--- config.mk ---
export PLATFORM = asap7
export DESIGN_NAME = accel_dispatcher
export DESIGN_NICKNAME = d
export VERILOG_FILES = /design/src/rtl/accel_pkg.sv /design/src/rtl/dispatch_timeout_cnt.sv /design/src/rtl/accel_dispatcher.sv
export SDC_FILE = /design/constraint.sdc
export NUM_CORES = 1
export LEC_CHECK = 0
export ABC_AREA = 1
export BUFFER_PORTS_ARGS = -buffer_cell BUFx2_ASAP7_75t_R
export CORE_ASPECT_RATIO = 0.9
export CORE_MARGIN = 1.2
export CORE_UTILIZATION = 53
export CORNER = BC
export CTS_CLUSTER_DIAMETER = 25
export DETAILED_ROUTE_END_ITERATION = 12
export PLACE_DENSITY = 0.95
export SLEW_MARGIN = 15
export SYNTH_ARGS = -nofsm -noshare
export SYNTH_HDL_FRONTEND = slang
export SYNTH_SLANG_ARGS = --single-unit
--- constraint.sdc ---
# times in ps, capacitances in fF
create_clock -name clock -period 370 [get_ports clock]
set_input_delay 18.5 -clock clock [delete_from_list [all_inputs] [get_ports clock]]
set_output_delay 18.5 -clock clock [all_outputs]
set_load 2 [all_outputs]
--- src/rtl/accel_pkg.sv ---
`default_nettype none
// =====================================================================
// accel_pkg: shared constants and dispatcher state encoding. Rev 1.0
// =====================================================================
package accel_pkg;

  localparam int unsigned ACC_DATA_W  = 16;
  localparam int unsigned ACC_RES_W   = 16;
  localparam int unsigned ACC_TIMEOUT = 1023;

  typedef enum logic [2:0] {
    DISP_IDLE      = 3'd0,
    DISP_ARM       = 3'd1,
    DISP_FIRE      = 3'd2,
    DISP_WAIT_ACK  = 3'd3,
    DISP_WAIT_DONE = 3'd4,
    DISP_OUT       = 3'd5
  } disp_state_e;

endpackage
`default_nettype wire

--- src/rtl/dispatch_timeout_cnt.sv ---
`default_nettype none
// =====================================================================
// dispatch_timeout_cnt: job watchdog with clear/enable/expired. Rev 1.0
// =====================================================================
module dispatch_timeout_cnt
  import accel_pkg::*;
#(
  parameter int unsigned TIMEOUT = ACC_TIMEOUT
) (
  input  logic clock,
  input  logic reset,
  input  logic clear_i,
  input  logic enable_i,
  output logic expired_o
);

  localparam int unsigned CNT_W = $clog2(TIMEOUT + 1);

  logic [CNT_W-1:0] cnt_q;

  // Holds cycles elapsed since the start pulse; the pulse cycle itself counts as one.
  always_ff @(posedge clock) begin
    if (!reset) begin
      cnt_q <= '0;
    end else if (clear_i) begin
      cnt_q <= CNT_W'(1);
    end else if (enable_i) begin
      cnt_q <= cnt_q + 1'b1;
    end
  end

  assign expired_o = enable_i && (cnt_q == CNT_W'(TIMEOUT - 1));

endmodule
`default_nettype wire

--- src/rtl/accel_dispatcher.sv ---
`default_nettype none
// =====================================================================
// accel_dispatcher: serialises jobs onto the accelerator start/ready handshake.
// Optional watchdog enabled by ACC_DISPATCH_TIMEOUT_EN. Rev 1.0
// =====================================================================
module accel_dispatcher
  import accel_pkg::*;
#(
  parameter int unsigned DATA_W  = ACC_DATA_W,
  parameter int unsigned RES_W   = ACC_RES_W,
  parameter int unsigned TIMEOUT = ACC_TIMEOUT
) (
  input  logic              clock,
  input  logic              reset,
  input  logic              in_valid,
  input  logic [DATA_W-1:0] in_data,
  output logic              in_ready,
  output logic              acc_start,
  output logic [DATA_W-1:0] acc_x,
  input  logic              acc_ready,
  input  logic [RES_W-1:0]  acc_result,
  output logic              out_valid,
  output logic [RES_W-1:0]  out_data,
  output logic              out_err,
  input  logic              out_ready,
  output logic              busy
);

  if (TIMEOUT < 2) begin : g_timeout_chk
    $error("accel_dispatcher: TIMEOUT must be at least 2");
  end

  disp_state_e       state_q;
  logic [DATA_W-1:0] acc_x_q;
  logic [RES_W-1:0]  out_data_q;
  logic              err_q;
  logic              timeout_hit;

`ifdef ACC_DISPATCH_TIMEOUT_EN
  logic cnt_clear;
  logic cnt_en;

  assign cnt_clear = (state_q == DISP_FIRE);
  assign cnt_en    = (state_q == DISP_WAIT_ACK) || (state_q == DISP_WAIT_DONE);

  dispatch_timeout_cnt #(
    .TIMEOUT (TIMEOUT)
  ) u_wdog (
    .clock     (clock),
    .reset     (reset),
    .clear_i   (cnt_clear),
    .enable_i  (cnt_en),
    .expired_o (timeout_hit)
  );
`else
  assign timeout_hit = 1'b0;
`endif

  always_ff @(posedge clock) begin
    if (!reset) begin
      state_q    <= DISP_IDLE;
      acc_x_q    <= '0;
      out_data_q <= '0;
      err_q      <= 1'b0;
    end else begin
      case (state_q)
        DISP_IDLE: begin
          if (in_valid) begin
            acc_x_q <= in_data;
            state_q <= DISP_ARM;
          end
        end
        // Accelerator may still be busy with a job from before our reset.
        DISP_ARM: begin
          if (acc_ready) state_q <= DISP_FIRE;
        end
        DISP_FIRE: begin
          state_q <= DISP_WAIT_ACK;
        end
        DISP_WAIT_ACK: begin
          if (timeout_hit) begin
            out_data_q <= '0;
            err_q      <= 1'b1;
            state_q    <= DISP_OUT;
          end else if (!acc_ready) begin
            state_q <= DISP_WAIT_DONE;
          end
        end
        // A result arriving on the expiry cycle still wins over the abort.
        DISP_WAIT_DONE: begin
          if (acc_ready) begin
            out_data_q <= acc_result;
            err_q      <= 1'b0;
            state_q    <= DISP_OUT;
          end else if (timeout_hit) begin
            out_data_q <= '0;
            err_q      <= 1'b1;
            state_q    <= DISP_OUT;
          end
        end
        DISP_OUT: begin
          if (out_ready) state_q <= DISP_IDLE;
        end
        default: state_q <= DISP_IDLE;
      endcase
    end
  end

  assign in_ready  = (state_q == DISP_IDLE);
  assign acc_start = (state_q == DISP_FIRE);
  assign out_valid = (state_q == DISP_OUT);
  assign busy      = (state_q != DISP_IDLE);
  assign acc_x     = acc_x_q;
  assign out_data  = out_data_q;
  assign out_err   = err_q;

endmodule
`default_nettype wire

==> results.md, run 1 <==
- CORE AREA: 43.6 µm²
- Clock power share: 20.4%
- Clock-pin slew on the worst setup and hold paths: 27 ps
- Residual DRC: 0
- Port-buffer cells: 72
- DP Cell Count: 295
- Crit Path Class: reg2reg
- Htree depth: 2
- Nets: 325
- Number of global-route vias before repair: 2013
- Combinational power share: 36.4%
- Clock tree buffer depth: 2
- Insertion delay to the later sink of the worst-skew pair: 37 ps
- Drt wl/cell: 1.77 µm
- Starting Density: 55.2%
- Die width: 9.50 µm
- Hold Fails Final Rpt: 0
- Crit. End Element: flip-flop
- Post-DRT Antenna Nets: 0
- Largest net degree at the start of global routing: 34
- GRT Util Overall: 8.90%
- Fill cell count: 196
- Synth Instances: 190
- Boundary Pins: 74
- DIE AREA: 83.6 µm²
- Violation count after the first detailed-routing iteration: 24
- Switching share of power: 35.3%
- Via count: 1961
- Power Density: 13900 nW/µm²
- Dpl hpwl: 391 µm
- Setup Fix Bufs, Post-CTS: 0
- Num rows: 23
- Root Buffer: BUFx2
- Status: finished clean
- NetSw: 0.000159 W
- Max-cap viol count: 0
- Hold WC Path Type: in2reg
- Total gr overflow: 0
- Arrival time worst endpoint: 233 ps
- Synthesized net count: 227
- Reg power frac: 43.2%
- Largest cells by area after synthesis: DFFHQNx1 42%, OA211x2 16%, NAND2x1 14%
- CTS tree: built
- Yosys top cell by area: DFFHQNx1
- Synthesized flop and latch total: 35
- CTS buffer count: 5
- Element type at the critical path start: flip-flop
- Cts repair resizes: 0
- Tcrit/Tclk final: 54.5%
- Finished Layout Cells: 335
- GPL Wtd Cong: 0.530
- RSZ-0062 raised after global routing: no
- DR WL M4: 73 µm
- Via density: 5.85
- Die H: 8.79 µm
- Synth cell types: 20
- Number of synthesis warnings: 1
- Setup TNS: 0 ps
- Fraction of layout cells with a size suffix above 1: 52.9%
- Part of the Yosys area used for sequential elements: 42.4%
- N_diodes: 0
- Layout area overhead: 34.6%
- Yosys top cell area share: 42.4%
- Routed WL: 592 µm
- M3 routed WL: 288 µm
- Slew headroom: 68.0%
- LEAKAGE: 19.3 nW
- Pins Over Slew Limit: 0
- Clk_skew: 1.86 ps
- CP required: 401 ps
- Highest Clock Rate: 4960 MHz
- Global-route wire length before repair: 919 µm
- M2 WL: 181 µm
- Crit-path max FO: 32
- VDD IR max: 0.00524 V
- # setup viols final: 0
- Worst-margin pin slew: 103 ps
- DRT Pass-1 Iters: 4
- Int Power: 0.000292 W
- Avg Inst Size Synth: 0.127 µm²
- CTS Sinks: 35
- Fin crit period: 202 ps
- Syn Std Cell Area: 24.1 µm²
==> stage by stage <==
step                      hold WS (ps)  utilization, %  instance area, µm²  setup WS (ps)  power [W]
final                             9.11            74.3                32.4            168   0.000450
after global routing              8.25            74.3                32.4            160   0.000463
after CTS                         9.06            74.3                32.4            171   0.000446
after detailed placement          41.1            67.3                29.3            168   0.000353
after global placement            40.9            67.3                29.3            170   0.000350
after floorplan                   24.0               -                24.1            206   0.000324
==> Yosys cell counts <==
| cell type | number |
|---|---|
| AND3x1 | 1 |
| AO21x1 | 1 |
| AOI21x1 | 3 |
| BUFx2 | 6 |
| BUFx3 | 1 |
| BUFx4f | 2 |
| BUFx6f | 4 |
| DFFHQNx1 | 35 |
| INVx1 | 39 |
| INVx2 | 2 |
| NAND2x1 | 38 |
| NAND2x2 | 4 |
| NAND3x1 | 4 |
| NOR2x1 | 9 |
| NOR2x2 | 2 |
| NOR3x1 | 2 |
| OA211x2 | 32 |
| OA21x2 | 1 |
| OAI21x1 | 3 |
| TIELOx1 | 1 |
==> layer usage <==
layer	track usage [%]	share of wire (%)	vias to the layer above
M1	-	-	788
M2	15.1	31	993
M3	18.6	49	130
M4	5.27	12	50
M5	4.68	8.3	0
M6	0	0	0
M7	0	0	-
==> sequential cells by signal, summed over array words and instances, names as in the netlist <==
register	flops
state_q	3
acc_x	16
out_data	16
==> cell families (layout without fill, tap and decap cells) <==
logic type | Yosys count | count (layout) | share of synthesized area [%]
DFF | 35 | 35 | 42.4
and+or+nand+nor | 60 | 60 | 25.1
other | 1 | 1 | 0.182
buffers and inverters | 54 | 153 | 13.1
AOI/OAI and AO/OA | 40 | 40 | 19.2
==> layout make-up <==
class,instances,area (µm²),area share [%]
Clock buffer,8,0.744,2.30
Inverter,41,1.82,5.63
Multi-Input combinational cell,100,10.7,32.9
Sequential cell,35,10.2,31.5
Tap cell,46,1.34,4.14
Tie cell,1,0.0437,0.135
Timing Repair Buffer,104,7.58,23.4
==> worst max-delay path, stage by stage, from the launching register on <==
cell and delay (ps):
DFFHQNx1 64, NAND2x2 26, NOR2x2 16, NAND2x2 47, OA211x2 35
==> power by group through the flow <==
stage                     clock network (W)  logic, W  registers (W)
final                             0.0000918  0.000164       0.000195
after detailed placement                  0  0.000154       0.000200
after CTS                         0.0000908  0.000162       0.000194
after global routing              0.0000946  0.000172       0.000196
after floorplan                           0  0.000133       0.000191
after global placement                    0  0.000151       0.000200
==> final timing paths <==
check | startpoint | end | slack, ps | cells after the start
setup reg to reg | state_q[2] | acc_x[14] | 168 | 4
hold / removal | in_data[5] | acc_x[5] | 9 | 3
hold reg to reg | out_data[10] | out_data[10] | 57 | 2
setup / recovery | state_q[2] | acc_x[14] | 168 | 4
==> repair_timing <==
action / CTS / global route
setup endpoints to repair: 0 / 0
hold buffers: 32 / 0
endpoints found under the hold margin: 32 / 0
==> layout by cell type, fill, tap and decap left out, drive strengths merged <==
cell / Yosys / final
OAI21: 3 / 3
DFFHQN: 35 / 35
INV: 41 / 41
AOI21: 3 / 3
OA211: 32 / 32
OA21: 1 / 1
NAND2: 42 / 42
BUF: 13 / 112
AND3: 1 / 1
NOR2: 11 / 11
NOR3: 2 / 2
NAND3: 4 / 4
AO21: 1 / 1
TIELO: 1 / 1
Note: power is estimated with default switching activity, not from simulation.
==> inputs of run 2 (changes only) <==
Settings changed: ABC_AREA 1 to 0, CORE_UTILIZATION 53 to 49, PLACE_DENSITY 0.95 to 0.92.
Clock period 370 ps to 210 ps, I/O delays scaled along.
==> run 2 against run 1 <==
Net effect: count of clock-buffer cells in the layout stayed put; sequential power is 43% higher; cell count is 3.3% lower; critical path depth stayed put; clock skew is 0.50 ps higher; first-iteration DRC count is 71% higher; area after synthesis is 5.9% lower; sequential share of layout area is 1.6 points higher; power is 24% higher; critical path type is now reg2out; critical endpoint is now busy; largest power group unchanged; highest routed layer unchanged.
==> results.md, run 2 <==
- Crit Path Class: reg2out
- Layout area overhead: 36.1%
- Primary FF master, synth: DFFHQNx1
- Switching share of power: 27.2% (-8.1 points)
- GRT Util Overall: 7.40% (-1.5 points)
- Yosys top cell area share: 45.1% (+2.7 points)
- Status: finished clean
- Nets: 314 (-3.4%)
- Boundary Pins: 74 (unchanged)
- Number of global-route vias before repair: 1800 (-11%)
- Residual DRC: 0 (unchanged)
- Die width: 9.57 µm (+0.65%)
- Via density: 5.89 (+0.55%)
- Area fraction in and, or, nand and nor cells after synthesis: 14.2% (-11 points)
- Main combinational cell family by area after synthesis: compound AO/OA/AOI/OAI gates
- Fraction of layout cells with a size suffix above 1: 56.1% (+3.2 points)
- CTS buffer count: 5 (unchanged)
- Htree depth: 2 (unchanged)
- Clock power share: 25.8% (+5.4 points)
- Synthesized flop and latch total: 35 (unchanged)
- Yosys top cell by area: DFFHQNx1
- Starting Density: 51.5% (-3.7 points)
- # setup viols final: 0 (unchanged)
- Fin crit period: 195 ps
- Clk_skew: 2.35 ps (+0.495 ps)
- LEAKAGE: 18.5 nW (-4.5%)
- Combinational power share: 24.5% (-12 points)
- Drt wl/cell: 1.54 µm (-13%)
- Highest Clock Rate: 5130 MHz
- Power Density: 18100 nW/µm² (+30%)
- Largest cells by area after synthesis: DFFHQNx1 45%, OA211x2 18%, INVx1 7.5%
- Reg power frac: 49.7% (+6.5 points)
- Final total power: 0.000559 W (+24%)
- DRT Pass-1 Iters: 3 (-1)
- Crit-path max FO: 11 (-66%)
- Hold buffers post-CTS: 32 (unchanged)
- Synth Instances: 177 (-6.8%)
- Part of the Yosys area used for sequential elements: 45.1% (+2.7 points)
- Hold depth: 3 (unchanged)
- Syn Std Cell Area: 22.6 µm² (-5.9%)
- CTS tree: built
- Clock tree buffer depth: 2 (unchanged)
- Tcrit/Tclk final: 92.8%
- Worst R2R Setup Slack: 37 ps (-132 ps)
- CP startpoint: state_q[1]
- XOR/XNOR Fraction of Synth Area: 0% (unchanged)
- N_diodes: 0 (unchanged)
- Post-synthesis adder-cell area fraction: 0% (unchanged)
- Fraction of registers with async set/reset: 0% (unchanged)
- Number of synthesis warnings: 1 (unchanged)
- Setup TNS: 0 ps (unchanged)
- Port-buffer cells: 72 (unchanged)
- FF-to-FF path depth: 4 (unchanged)
- NetSw: 0.000152 W (-4.3%)
- Hold WC Path Type: in2reg
- CTS Sinks: 35 (unchanged)
- RSZ-0062 raised after global routing: no
- Violation count after the first detailed-routing iteration: 41 (+71%)
- Via count: 1907 (-2.8%)
- Die H: 8.85 µm (+0.64%)
- Worst path max stage delay: 50 ps (-15 ps)
- Root Buffer: BUFx2
- Synth top cells by count: 39 x INVx1, 35 x DFFHQNx1, 35 x OA211x2
- Num rows: 23 (unchanged)
- Avg Inst Size Synth: 0.128 µm² (+0.97%)
- Synthesized net count: 214 (-5.7%)
- Worst Setup EP: busy
- VDD IR max: 0.00650 V (+24%)
- Int Power: 0.000407 W (+40%)
- Total gr overflow: 0 (unchanged)
- Arrival time worst endpoint: 184 ps (-49 ps)
- Post-DRT Antenna Nets: 0 (unchanged)
- R2R Path Start: state_q[2]
- Worst-margin pin slew: 97.4 ps (-5.16 ps)
- Reg2reg end: out_data[2]
- DIE AREA: 84.6 µm² (+1.3%)
- Commonest non-fill, non-tap cell in the layout: BUFx2
- Pins Over Slew Limit: 0 (unchanged)
- Dpl hpwl: 331 µm (-15%)
- Largest net degree at the start of global routing: 36 (+5.9%)
- Synth cell types: 20 (unchanged)
- GPL Wtd Cong: 0.518 (-2.2%)
- Slew headroom: 69.6% (+1.6 points)
- CORE AREA: 43.9 µm² (+0.77%)
- Crit. End Element: primary output
- Count leader, synth: INVx1
- Setup Fix Bufs, Post-CTS: 0 (unchanged)
- Critical-path top delay cell: DFFHQNx1
- Cts repair resizes: 0 (unchanged)
- Global-route wire length before repair: 800 µm (-13%)
- Compound-Gate Fraction of Synth Area: 25.2% (+6.0 points)
- Max-cap viol count: 0 (unchanged)
- Commonest non-fill, non-tap cells in the layout: 110 x BUFx2, 39 x INVx1, 35 x OA211x2, 35 x DFFHQNx1, 18 x NAND2x1
- Element type at the critical path start: flip-flop
- Insertion delay to the later sink of the worst-skew pair: 37 ps (about the same)
- CP required: 200 ps (-202 ps)
- Critical Path, Cell by Cell: AND3x1 -> BUFx3 -> INVx1 -> BUFx2
- Clock-pin slew on the worst setup and hold paths: 23 ps (-3 ps)
- Routed WL: 498 µm (-16%)
- Hold Fails Final Rpt: 0 (unchanged)
==> run 2: worst min path at each step <==
stage	startpoint	to	slack [ps]
2_1_floorplan	reset	state_q[1]	14
6_report	acc_result[6]	out_data[6]	3
4_1_cts	in_data[1]	acc_x[1]	2
3_5_place_dp	acc_result[14]	out_data[14]	33
3_3_place_gp	acc_result[10]	out_data[10]	33
5_1_grt	in_data[1]	acc_x[1]	0.1
==> run 2: metrics by stage <==
stage | hold slack [ps] | area (µm²) | utilization, % | setup WS (ps) | cells
floorplan | 14.2 | 22.6 | - | 54.7 | 177
global placement | 32.9 | 27.8 | 63.3 | 39.3 | 284
detailed placement | 33.1 | 27.8 | 63.3 | 37.1 | 284
CTS | 2.00 | 30.8 | 70.1 | 14.3 | 324
global route | 0.146 | 30.8 | 70.1 | 7.15 | 324
finish | 2.55 | 30.8 | 70.1 | 15.2 | 324
==> run 2: cells by family (layout without fill, tap and decap cells) <==
| family | after synthesis | in the layout |
|---|---|---|
| other | 1 | 1 |
| DFF | 35 | 35 |
| and+or+nand+nor | 34 | 34 |
| AOI/OAI and AO/OA | 53 | 53 |
| buffers and inverters | 54 | 155 |
==> run 2: critical path, delay by kind of cell (launching register included) <==
kind / cells / cell delay (ps)
buf+inv: 3 / 51
simple gates: 1 / 44
flops: 1 / 50
==> run 2: per-layer routing <==
| metal | global-route usage, % | wire length, µm | vias up |
|---|---|---|---|
| M7 | 0 | 0 | - |
| M5 | 4.88 | 48 | 0 |
| M3 | 12.9 | 219 | 127 |
| M2 | 15.7 | 179 | 950 |
| M6 | 0 | 0 | 0 |
| M1 | - | - | 782 |
| M4 | 3.11 | 50 | 48 |
==> run 2: area by class of cell <==
cell class                 instances  area [µm²]
clock buffer                       8       0.671
fill                             241        13.1
inverter                          39        1.71
multi-input combinational         87        8.91
sequential                        35        10.2
tap                               46        1.34
tie                                1      0.0437
timing repair buffer             108        7.93
==> run 2: power by group through the flow <==
| stage | clock, W | sequential [W] | combinational [W] |
|---|---|---|---|
| after floorplan | 0 | 0.000287 | 0.0000970 |
| after global placement | 0 | 0.000288 | 0.000123 |
| final | 0.000144 | 0.000278 | 0.000137 |
| after global routing | 0.000153 | 0.000279 | 0.000144 |
| after detailed placement | 0 | 0.000288 | 0.000123 |
| after CTS | 0.000146 | 0.000278 | 0.000137 |
==> inputs of run 3 (changes only) <==
Settings changed: ABC_AREA 0 to 1, CORE_UTILIZATION 49 to 50.
==> run 3 against run 2 <==
Net effect: clock skew fell by 0.15 ps; core utilization rose by 5.0 points; global-route usage fell by 0.17 points; highest routed layer unchanged.
==> results.md, run 3 (synthesis results as in run 1) <==
- Total gr overflow: 0 (unchanged)
- Crit. End Element: primary output
- CTS Sinks: 35 (unchanged)
- Fin crit period: 189 ps (-6.17 ps)
- # setup viols final: 0 (unchanged)
- Crit path depth: 4 (unchanged)
- Violation count after the first detailed-routing iteration: 15 (-63%)
- Via density: 5.67 (-3.7%)
- Insertion delay to the later sink of the worst-skew pair: 38 ps (about the same)
- Fraction of layout cells with a size suffix above 1: 55.3% (-0.85 points)
- Top Family by Delay on Critical Path: flip-flops
- Post-Place Cell Area: 29.8 µm² (+7.3%)
- Nets: 340 (+8.3%)
- GRT Util Overall: 7.23% (-0.17 points)
- Min-delay src: in_data[11]
- Root Buffer: BUFx2
- M2 WL: 189 µm (+5.6%)
- Critical Path, Cell by Cell: INVx1 -> NAND2x1 -> NOR2x1 -> BUFx2
- Worst-margin pin slew: 70.1 ps (-27.3 ps)
- Clk_skew: 2.20 ps (-0.151 ps)
- Global-route wire length before repair: 809 µm (+1.1%)
- DIE AREA: 87.2 µm² (+3.1%)
- GPL Wtd Cong: 0.513 (-1.0%)
- RSZ-0062 raised after global routing: no
- Commonest non-fill, non-tap cell in the layout: BUFx2
- FF-to-FF path depth: 6 (+2)
- Finished Cell Area: 33.8 µm² (+9.6%)
- Slew headroom: 78.1% (+8.5 points)
- Setup TNS: 0 ps (unchanged)
- Via count: 1983 (+4.0%)
- Dpl hpwl: 366 µm (+10%)
- Util after Layout: 75.1% (+5.0 points)
- R2R Path Start: state_q[2]
- Commonest non-fill, non-tap cells in the layout: 120 x BUFx2, 39 x INVx1, 38 x NAND2x1
- Setup Fix Bufs, Post-CTS: 0 (unchanged)
- Hold worst-path end: acc_x[11]
- CP Buf/Inv Count: 2 (-1)
- Worst R2R Setup Slack: 23 ps (-14 ps)
- CP required: 200 ps (about the same)
- VDD IR max: 0.00916 V (+41%)
- Post-DRT Antenna Nets: 0 (unchanged)
- Routed WL: 529 µm (+6.2%)
- Critical-path top delay cell: DFFHQNx1
- Hold depth: 3 (unchanged)
- DRT Pass-1 Iters: 2 (-1)
- Reg2reg end: acc_x[11]
- Clock-pin slew on the worst setup and hold paths: 24 ps (about the same)
- Num rows: 23 (unchanged)
- CTS tree: built
- DR WL M4: 60 µm (+20%)
- Worst path max stage delay: 62 ps (+12 ps)
- Die width: 9.71 µm (+1.5%)
- Largest net degree at the start of global routing: 34 (-5.6%)
- Die H: 8.98 µm (+1.5%)
- N_diodes: 0 (unchanged)
- Residual DRC: 0 (unchanged)
- Pins Over Slew Limit: 0 (unchanged)
- Highest Clock Rate: 5300 MHz (+3.3%)
- Status: finished clean
- LEAKAGE: 20.8 nW (+13%)
- Drt wl/cell: 1.51 µm (-1.7%)
- Layout area overhead: 40.3%
- Htree depth: 2 (unchanged)
- CORE AREA: 44.9 µm² (+2.3%)
- Crit Path Class: reg2out
- Arrival time worst endpoint: 178 ps (-6 ps)
- Tcrit/Tclk final: 89.8% (-2.9 points)
- M3 routed WL: 236 µm (+7.8%)
- Boundary Pins: 74 (unchanged)
- CTS buffer count: 5 (unchanged)
- Hold WC Path Type: in2reg
- Crit-path max FO: 5 (-6)
- Hold Fails Final Rpt: 0 (unchanged)
- Clock tree buffer depth: 2 (unchanged)
- Number of global-route vias before repair: 1794 (-0.33%)
- Port-buffer cells: 72 (unchanged)
- Starting Density: 53.6% (+2.0 points)
- Element type at the critical path start: flip-flop
- Power Density: 23700 nW/µm² (+31%)
- Max-cap viol count: 0 (unchanged)
==> run 3: cell count changes in the layout (fill, tap and decap cells not counted), sizes merged, moves of 4 or more <==
cell / before / now
NAND2: 20 / 42
AO21: 16 / 1
NOR2: 0 / 11
BUF: 116 / 126
NAND3: 0 / 4
OR3: 4 / 0
==> run 3: worst max path at each step <==
stage               slack, ps       start    endpoint
global placement           23  state_q[0]  state_q[1]
CTS                        20  state_q[0]   out_valid
floorplan                  46  state_q[0]  state_q[1]
global route               13  state_q[0]   out_valid
finish                     21  state_q[0]   out_valid
detailed placement         21  state_q[0]  state_q[1]
==> run 3: final cells by class <==
class | instances | area [µm²]
multi-input combinational | 100 | 10.7
clock inverter | 1 | 0.0729
timing repair buffer | 119 | 8.91
inverter | 41 | 1.82
tap | 46 | 1.34
sequential | 35 | 10.2
tie | 1 | 0.0437
clock buffer | 7 | 0.714
fill | 216 | 11.2
==> run 3: power breakdown <==
part	internal, W	switching (W)	leakage [nW]
Combinational	0.000139	0.000158	14.5
Sequential	0.000306	0.0000307	5.71
Clock	0.0000782	0.0000879	0.582
Total	0.000523	0.000277	20.8
==> run 3: timing repair <==
| item | CTS | global route |
|---|---|---|
| hold endpoints to repair | 32 | 11 |
| resized for setup | 0 | 0 |
| hold buffers | 32 | 11 |
==> run 3: tightest hold or removal path, cell delays in order <==
cell,delay [ps]
BUFx2,10
BUFx2,12
OA211x2,21
==> run 3: metrics by stage <==
stage               std cells  power, W  hold slack (ps)  worst slack [ps]
floorplan                 190  0.000571             16.0              46.5
global placement          299  0.000624             32.9              22.9
detailed placement        299  0.000626             33.0              20.6
CTS                       339  0.000798            0.435              19.8
global route              350  0.000826           0.0862              13.5
finish                    350  0.000800             1.82              21.3
==> run 3: per-layer routing <==
metal | vias to the layer above | part of all wire [%] | track usage, %
M3 | 137 | 45 | 12.7
M6 | 0 | 0 | 0
M4 | 42 | 11 | 4.10
M2 | 986 | 36 | 14.6
M5 | 0 | 8.1 | 4.43
M1 | 818 | - | -
M7 | - | 0 | 0
